[config.mk]
export PLATFORM = asap7
export DESIGN_NAME = pc_sequencer
export DESIGN_NICKNAME = d
export VERILOG_FILES = /design/src/rtl/pc_seq_pkg.sv /design/src/rtl/branch_target_lut.sv /design/src/rtl/pc_sequencer.sv
export SDC_FILE = /design/constraint.sdc
export NUM_CORES = 1
export LEC_CHECK = 0
export BUFFER_PORTS_ARGS = -buffer_cell BUFx2_ASAP7_75t_R
export CAP_MARGIN = 15
export CORE_MARGIN = 1
export CORE_UTILIZATION = 55
export CORNER = BC
export DETAILED_ROUTE_END_ITERATION = 10
export PLACE_DENSITY = 0.81
export SYNTH_ARGS = -nofsm -noshare
export SYNTH_HDL_FRONTEND = slang
export SYNTH_SLANG_ARGS = --single-unit
[constraint.sdc]
# times in ps, capacitances in fF
create_clock -name Clk -period 270 [get_ports Clk]
set_input_delay 13.5 -clock Clk [delete_from_list [all_inputs] [get_ports Clk]]
set_output_delay 13.5 -clock Clk [all_outputs]
set_load 10 [all_outputs]
[src/rtl/pc_seq_pkg.sv]
// rtl/pc_seq_pkg.sv - shared types and branch tables for pc_sequencer (PC_RELATIVE_EN selects relative table)
package pc_seq_pkg;

   localparam int PC_W  = 10;
   localparam int IDX_W = 4;
   localparam int LUT_N = 1 << IDX_W;

   typedef enum logic [1:0] {
      ST_IDLE = 2'd0,
      ST_LOAD = 2'd1,
      ST_RUN  = 2'd2,
      ST_DONE = 2'd3
   } seq_state_e;

   localparam logic [PC_W-1:0] BR_ABS_TABLE [LUT_N] = '{
      10'd8,  10'd14, 10'd4,  10'd0,
      10'd13, 10'd20, 10'd22, 10'd25,
      10'd32, 10'd34, 10'd21, 10'd26,
      10'd1,  10'd1,  10'd1,  10'd1
   };

`ifdef PC_RELATIVE_EN
   // Two's-complement offsets; the trailing 1s fall through to PC+1.
   localparam logic [PC_W-1:0] BR_REL_TABLE [LUT_N] = '{
      10'h3FC, 10'd6,   10'h3FE, 10'd3,
      10'd5,   10'h3F8, 10'd10,  10'd2,
      10'h3F0, 10'd4,   10'd7,   10'h3FF,
      10'd1,   10'd1,   10'd1,   10'd1
   };
`endif

endpackage

[src/rtl/branch_target_lut.sv]
// rtl/branch_target_lut.sv - combinational index-to-target table (PC_RELATIVE_EN selects offsets)
module branch_target_lut
   import pc_seq_pkg::*;
(
   input  logic [IDX_W-1:0] idx,
   output logic [PC_W-1:0]  target
);

   always_comb begin
`ifdef PC_RELATIVE_EN
      target = BR_REL_TABLE[idx];
`else
      target = BR_ABS_TABLE[idx];
`endif
   end

endmodule

[src/rtl/pc_sequencer.sv]
// rtl/pc_sequencer.sv - program counter, run/done handshake and perf counters (PC_RELATIVE_EN: relative branches)
module pc_sequencer
   import pc_seq_pkg::*;
#(
   parameter int CNT_W = 16
) (
   input  logic             Clk,
   input  logic             Reset,
   input  logic             Start,
   input  logic [PC_W-1:0]  StartAddr,
   input  logic             Halt,
   input  logic             Stall,
   input  logic             BranchEn,
   input  logic             Taken,
   input  logic [IDX_W-1:0] LutIdx,
   output logic [PC_W-1:0]  ProgCtr,
   output logic             Running,
   output logic             Done,
   output logic [CNT_W-1:0] CycleCnt,
   output logic [7:0]       BranchCnt
);

   seq_state_e       state_q, state_d;
   logic [PC_W-1:0]  pc_q, pc_d;
   logic [CNT_W-1:0] cyc_q, cyc_d;
   logic [7:0]       brc_q, brc_d;
   logic [PC_W-1:0]  lut_entry;
   logic [PC_W-1:0]  branch_pc;

   branch_target_lut u_lut (
      .idx    (LutIdx),
      .target (lut_entry)
   );

`ifdef PC_RELATIVE_EN
   assign branch_pc = pc_q + lut_entry;
`else
   assign branch_pc = lut_entry;
`endif

   always_ff @(posedge Clk or posedge Reset) begin
      if (Reset) begin
         state_q <= ST_IDLE;
         pc_q    <= '0;
         cyc_q   <= '0;
         brc_q   <= '0;
      end else begin
         state_q <= state_d;
         pc_q    <= pc_d;
         cyc_q   <= cyc_d;
         brc_q   <= brc_d;
      end
   end

   always_comb begin
      state_d = state_q;
      pc_d    = pc_q;
      cyc_d   = cyc_q;
      brc_d   = brc_q;
      if (Start) begin
         state_d = ST_LOAD;
         pc_d    = StartAddr;
         cyc_d   = '0;
         brc_d   = '0;
      end else begin
         case (state_q)
            ST_LOAD: state_d = ST_RUN;
            ST_RUN: begin
               // Cycle count includes stalled and halting cycles.
               if (cyc_q != '1) cyc_d = cyc_q + CNT_W'(1);
               if (Halt) begin
                  state_d = ST_DONE;
               end else if (Stall) begin
                  pc_d = pc_q;
               end else if (BranchEn && Taken) begin
                  pc_d = branch_pc;
                  if (brc_q != 8'hFF) brc_d = brc_q + 8'd1;
               end else begin
                  pc_d = pc_q + PC_W'(1);
               end
            end
            default: state_d = state_q;
         endcase
      end
   end

   assign ProgCtr   = pc_q;
   assign Running   = (state_q == ST_RUN);
   assign Done      = (state_q == ST_DONE);
   assign CycleCnt  = cyc_q;
   assign BranchCnt = brc_q;

endmodule

==> results of run 1 <==
==> state kept, by name, indices dropped and copies added (netlist names) <==
| signal | count |
|---|---|
| BranchCnt | 8 |
| CycleCnt | 16 |
| ProgCtr | 10 |
| state_q | 2 |
==> layout make-up <==
class / instances / area [um2]
Clock buffer: 8 / 0.685
Tie cell: 36 / 1.57
Sequential cell: 36 / 13.6
Inverter: 44 / 1.92
Fill cell: 331 / 16.3
Timing Repair Buffer: 77 / 5.64
Tap cell: 56 / 1.63
Multi-Input combinational cell: 158 / 16.9
==> cell families (layout without fill, tap and decap cells) <==
kind of cell	count (synthesis)	in the layout	synth area share [%]
XOR/XNOR	13	13	6.27
buffers and inverters	53	129	7.94
AO/OA/AOI/OAI	60	60	20.1
AND/OR/NAND/NOR	85	85	24.5
flip-flops	36	36	41.0
other	1	36	0.132
==> worst max-delay path, cell delays in order (launching register included) <==
cell	delay, ps
DFFASRHQNx1	63
INVx1	26
AND3x1	41
NAND2x1	21
OR5x1	40
OA211x2	25
==> power by group through the flow <==
stage / Sequential, W / Clock, W / Combinational [W]
floorplan: 0.000145 / 0 / 0.0000784
detailed placement: 0.000147 / 0 / 0.0000966
CTS: 0.000143 / 0.000118 / 0.000102
finish: 0.000144 / 0.000117 / 0.000103
global placement: 0.000147 / 0 / 0.0000962
global route: 0.000144 / 0.000123 / 0.000107
==> metal layers <==
metal  vias to the layer above  share of wire [%]
M1                        1053                  -
M6                           0                  0
M2                        1475                 35
M3                         173                 51
M5                           0                4.1
M4                          35                 10
M7                           -                  0
==> path summary, 6_finish.rpt <==
kind	depth (start not counted)	start	endpoint	slack [ps]
setup reg to reg	5	state_q[1]	BranchCnt[6]	49
hold reg to reg	1	CycleCnt[15]	CycleCnt[15]	43
setup / recovery	5	state_q[1]	BranchCnt[6]	49
hold / removal	2	Start	BranchCnt[7]	2
min in group asynchronous	4	Reset	ProgCtr[0]	12
max in group asynchronous	4	Reset	BranchCnt[6]	239
==> timing repair <==
action	4_1_cts	5_1_grt
endpoints found under the hold margin	17	1
setup buffers	0	0
resized for setup	0	0
hold buffers	18	1
==> synthesized netlist by cell type (all sizes together) <==
library cell	instances	area (um2)
INV	44	1.92
NAND2	6	0.525
AND5	2	0.233
OR5	9	1.05
NOR3	1	0.160
XOR2	1	0.160
AOI211	2	0.350
AND2	14	1.22
OA21	10	1.02
OR2	4	0.350
XNOR2	12	1.92
DFFASRHQN	36	13.6
AO21	16	1.41
AO32	2	0.233
AND3	10	0.875
OR3	12	1.06
AO221	2	0.292
NOR2	7	0.612
OAI21	10	1.17
BUF	9	0.714
AND4	6	0.612
AOI21	4	0.467
OR4	14	1.44
OA211	10	1.17
OA22	3	0.437
TIEHI	1	0.0437
AOI22	1	0.146
==> through the flow <==
stage,utilization (%),total power [W],cell area (um2)
2_1_floorplan,-,0.000224,34.8
3_3_place_gp,68.5,0.000243,40.0
3_5_place_dp,68.5,0.000244,40.0
4_1_cts,71.9,0.000363,42.0
6_report,72.0,0.000363,42.0
5_1_grt,72.0,0.000373,42.0
==> reports/qor.csv, run 1 <==
stage,metric,value,unit
synth,synthCells,248,
floorplanning,rows,28,
grt,busiest_layer,M2,
route,drtIter0Drc,50,
placement,portBuffers,56,
power_and_ir_drop,p_sw,0.000139,W
power_and_ir_drop,peakVddDrop,2530,uV
power_and_ir_drop,p_comb_share,28.3,%
cells_and_area,instances_no_fill,415,
cells_and_area,final_common_cell,BUFx2,
placement,place_hpwl,504,um
route,wl_m2,239,um
route,num_vias,2736,
clock_network,h-tree-depth,2,
clock_network,clockBufferDepth,2,
power_and_ir_drop,power_frac_clock,32.2,%
grt,m3_usage,17.9,%
cells_and_area,syn2layout_area_growth,26.4,%
floorplanning,core_area,58.4,um2
route,wl_m4,68,um
clock_network,clk_pin_slew_worst_paths,24,ps
sta,finalCriticalPeriod,221,ps
grt,grt_start_max_net_pins,37,
route,via_per_inst,6.59,
placement,dp_slack,55.4,ps
synth,yosysUniqueCellTypes,32,
route,wire_per_inst,1.64,um
grt,use_m4,3.27,%
floorplanning,die_y,9.78,um
sta,worst_slack,48.9,ps
floorplanning,design.portCount,57,
grt,grt_pass1_wl,1110,um
route,firstDrtPassIters,4,
cells_and_area,layout_common_cells,"82 x BUFx2, 44 x INVx1, 36 x DFFASRHQNx1, 36 x TIEHIx1, 15 x AO21x1",
placement,dpl.cell_count,388,
sta,clock_skew,2.99,ps
route,wl_m3,344,um
power_and_ir_drop,intPower,0.000224,W
route,route.detailed.drc,0,
sta,tns,0,ps
grt,grt_overflow,0,
placement,place_congestion,0.537,
sta,relSlewSlack,67.2,%
grt,grt_pass1_vias,2507,
sta,finalMaxSlewViolations,0,
floorplanning,die_area,95.6,um2
worst_hold_path,hp-class,in -> reg,
grt,grt_use_total,8.80,%
cells_and_area,nets,379,
cells_and_area,drive_gt1_share,39.6,%
power_and_ir_drop,power_density,8640,mW/mm2
setup_path,arrival,255,ps
setup_path,cp-end-kind,register,
clock_network,cts_sinks,36,
power_and_ir_drop,seqPwrFrac,39.5,%
clock_network,clock_latency,38,ps
sta,setup_viol,0,
grt,gr-usage-m2,18.8,%
sta,rsz0062_at_grt,false,
setup_path,crit_fanout,9,
sta,worstMarginPinSlew,105,ps
flow_run,drv_cap,0,
route,drtAntennaViolNets,0,
sta,period_share,81.9,%
clock_network,cts_tree,built,
clock_network,numCtsBuffers,5,
sta,holdWs,1.84,ps
power_and_ir_drop,leakage,20.3,nW
power_and_ir_drop,p_sw_share,38.4,%
route,wl,680,um
sta,hold_violations,0,
synth,syn-cell-area,33.3,um2
floorplanning,dieWidth,9.78,um
clock_network,cts-root-buf,BUFx2,
synth,yosysWarningCount,1,
run_status,status,"finished, final reports clean",
sta,fmax,4520,MHz
setup_path,critPathKind,reg -> reg,
floorplanning,initial_core_util,57.0,%
synth,yosysSeqAreaShare,41.0,%
cells_and_area,antenna_cells,0,
synth,yosys_register_bits,36,
setup_path,critPathLaunchType,register,
setup_path,required,304,ps
synth,syn_avg_cell_area,0.134,um2
No activity file was read; power rests on OpenSTA's default activity.
==> run 2: changes to the inputs <==
--- a/config.mk
+++ b/config.mk
@@ -8,10 +8,10 @@
 export BUFFER_PORTS_ARGS = -buffer_cell BUFx2_ASAP7_75t_R
 export CAP_MARGIN = 15
 export CORE_MARGIN = 1
-export CORE_UTILIZATION = 55
+export CORE_UTILIZATION = 50
 export CORNER = BC
 export DETAILED_ROUTE_END_ITERATION = 10
-export PLACE_DENSITY = 0.81
+export PLACE_DENSITY = 0.78
 export SYNTH_ARGS = -nofsm -noshare
 export SYNTH_HDL_FRONTEND = slang
 export SYNTH_SLANG_ARGS = --single-unit
==> constraint.sdc (replaced) <==
# times in ps, capacitances in fF
create_clock -name Clk -period 190 [get_ports Clk]
set_input_delay 9.5 -clock Clk [delete_from_list [all_inputs] [get_ports Clk]]
set_output_delay 9.5 -clock Clk [all_outputs]
set_load 10 [all_outputs]
==> run 2 against run 1 <==
Critical path depth is the same. Sequential share of layout area shrank 2.9 points. Clock-buffer cell count shrank 1. Cell count grew 11%. Register-to-register slack lost 48 ps. Routed wire length grew 11%. Sequential power grew 38%. Maximum frequency grew 17%. Die area grew 7.9%. Largest power group unchanged.
==> reports/qor.csv, run 2 (same netlist as run 1, synthesis figures left out) <==
stage,metric,value,unit
setup_path,critPathLaunchType,register,
route,firstDrtPassIters,4,
route,drtAntennaViolNets,0,
flow_run,drv_cap,0,
clock_network,clock_latency,38,ps
grt,use_m4,2.74,%
power_and_ir_drop,power_density,11600,mW/mm2
grt,grt_start_max_net_pins,37,
setup_path,required,216,ps
clock_network,clockBufferDepth,2,
route,drtIter0Drc,66,
route,num_vias,2919,
cells_and_area,fillers,394,
power_and_ir_drop,peakVddDrop,3780,uV
floorplanning,core_area,63.4,um2
cells_and_area,drive_gt1_share,46.8,%
clock_network,h-tree-depth,2,
placement,place_hpwl,573,um
power_and_ir_drop,total_power,0.000533,W
setup_path,critPathKind,reg -> reg,
clock_network,cts_tree,built,
grt,grt_overflow,0,
sta,setup_viol,0,
grt,busiest_layer,M3,
setup_path,critPathBufInv,0,
sta,period_share,99.5,%
floorplanning,die_y,10.2,um
setup_path,cp-end-kind,register,
placement,dpl.cell_count,426,
route,route.detailed.drc,0,
grt,grt_pass1_wl,1260,um
floorplanning,initial_core_util,52.4,%
sta,relSlewSlack,73.2,%
floorplanning,rows,29,
sta,worstMarginPinSlew,85.7,ps
worst_hold_path,hp-class,in -> reg,
setup_path,critPathTopFamily,simple AND/OR/NAND/NOR gates,
sta,fmax,5290,MHz
setup_path,crit_cells,5,
clock_network,clk_pin_slew_worst_paths,26,ps
sta,hold_violations,0,
sta,finalCriticalPeriod,189,ps
placement,portBuffers,56,
route,wire_per_inst,1.64,um
cells_and_area,syn2layout_area_growth,38.8,%
setup_path,crit_fanout,5,
cells_and_area,instances_no_fill,462,
setup_path,crit_slowest_cell,DFFASRHQNx1,
grt,m3_usage,20.3,%
setup_path,worstPathCellList,OR4x1 -> OR2x2 -> OR5x1 -> XNOR2x2 -> AND2x2,
setup_path,reg2regPathDepth,5,
floorplanning,die_area,103,um2
cells_and_area,nets,424,
sta,clock_skew,3.16,ps
floorplanning,design.portCount,57,
route,wl,758,um
clock_network,numCtsBuffers,5,
clock_network,cts_sinks,36,
worst_hold_path,min_path_cells,4,
grt,gr-usage-m2,20.2,%
power_and_ir_drop,leakage,26.5,nW
floorplanning,dieWidth,10.2,um
run_status,status,"finished, final reports clean",
grt,grt_pass1_vias,2838,
sta,rsz0062_at_grt,true,
grt,grt_use_total,9.52,%
cells_and_area,largest_register_ff_count,16,
setup_path,arrival,215,ps
clock_network,cts-root-buf,BUFx2,
placement,place_congestion,0.561,
sta,finalMaxSlewViolations,0,
cells_and_area,antenna_cells,0,
setup_path,cp_slowest_stage_delay,52,ps
clock_network,cts.repair.resized,0,
route,via_per_inst,6.32,
cells_and_area,final_common_cell,BUFx2,
cells_and_area,utilization,72.8,%
cells_and_area,layout_common_cells,"82 x BUFx2, 45 x BUFx3, 44 x INVx1, 36 x DFFASRHQNx1, 36 x TIEHIx1",
[run 2: cell count changes in the layout (fill, tap and decap cells not counted), sizes merged]
cell | before | now
BUF | 85 | 129
INV | 44 | 45
[run 2: worst paths after layout]
kind / from / slack, ps / endpoint
worst max-delay path: CycleCnt[0] / 1 / CycleCnt[13]
worst min-delay path: StartAddr[8] / 4 / ProgCtr[8]
worst max register to register: CycleCnt[0] / 1 / CycleCnt[13]
worst min register to register: BranchCnt[7] / 44 / BranchCnt[7]
max in group asynchronous: Reset / 160 / ProgCtr[0]
min in group asynchronous: Reset / 4 / CycleCnt[9]
[run 2: where the power goes]
group	total, W	switching (W)	internal (W)
combinational	0.000166	0.0000997	0.0000661
clock	0.000169	0.0000994	0.0000693
sequential	0.000199	0.00000852	0.000190
total	0.000533	0.000208	0.000326
[run 2: repair_timing]
| action | in CTS | in global routing |
|---|---|---|
| pin swaps | 0 | 17 |
| hold buffers | 19 | 1 |
| setup buffers | 2 | 6 |
| endpoints found under the hold margin | 46 | 1 |
| endpoints found under the setup margin | 4 | 9 |
[run 2: area by class of cell]
type	instances	area, um2	area share [%]
multi-input cells	158	17.0	36.8
flip-flops and latches	36	13.6	29.6
repair buffers	122	9.62	20.8
inverters	44	1.92	4.17
well taps	58	1.69	3.66
tie cells	36	1.57	3.41
clock buffers	7	0.612	1.33
clock inverters	1	0.0875	0.190
[run 2: routing by layer]
metal / routed length, um / vias to the layer above / part of all wire (%)
M3: 389 / 201 / 51
M2: 252 / 1541 / 33
M1: - / 1143 / -
M5: 29 / 0 / 3.8
M7: 0 / - / 0
M6: 0 / 0 / 0
M4: 87 / 34 / 11
[run 2: stage by stage]
step	cell area [um2]	hold slack (ps)	setup TNS, ps	setup WS, ps
2_1_floorplan	34.9	10.3	-16.7	-9.46
3_3_place_gp	43.3	23.0	0	2.04
3_5_place_dp	43.3	23.5	0	0.0662
4_1_cts	45.6	0.0913	0	0.564
5_1_grt	46.2	2.30	-5.68	-2.75
6_report	46.2	3.75	0	0.979
[run 2: worst register-to-register path: cells and delay by family, from the launching register on]
kind	cells	stage delay (ps)
flops	1	52
xor+xnor	1	22
simple gates	4	103
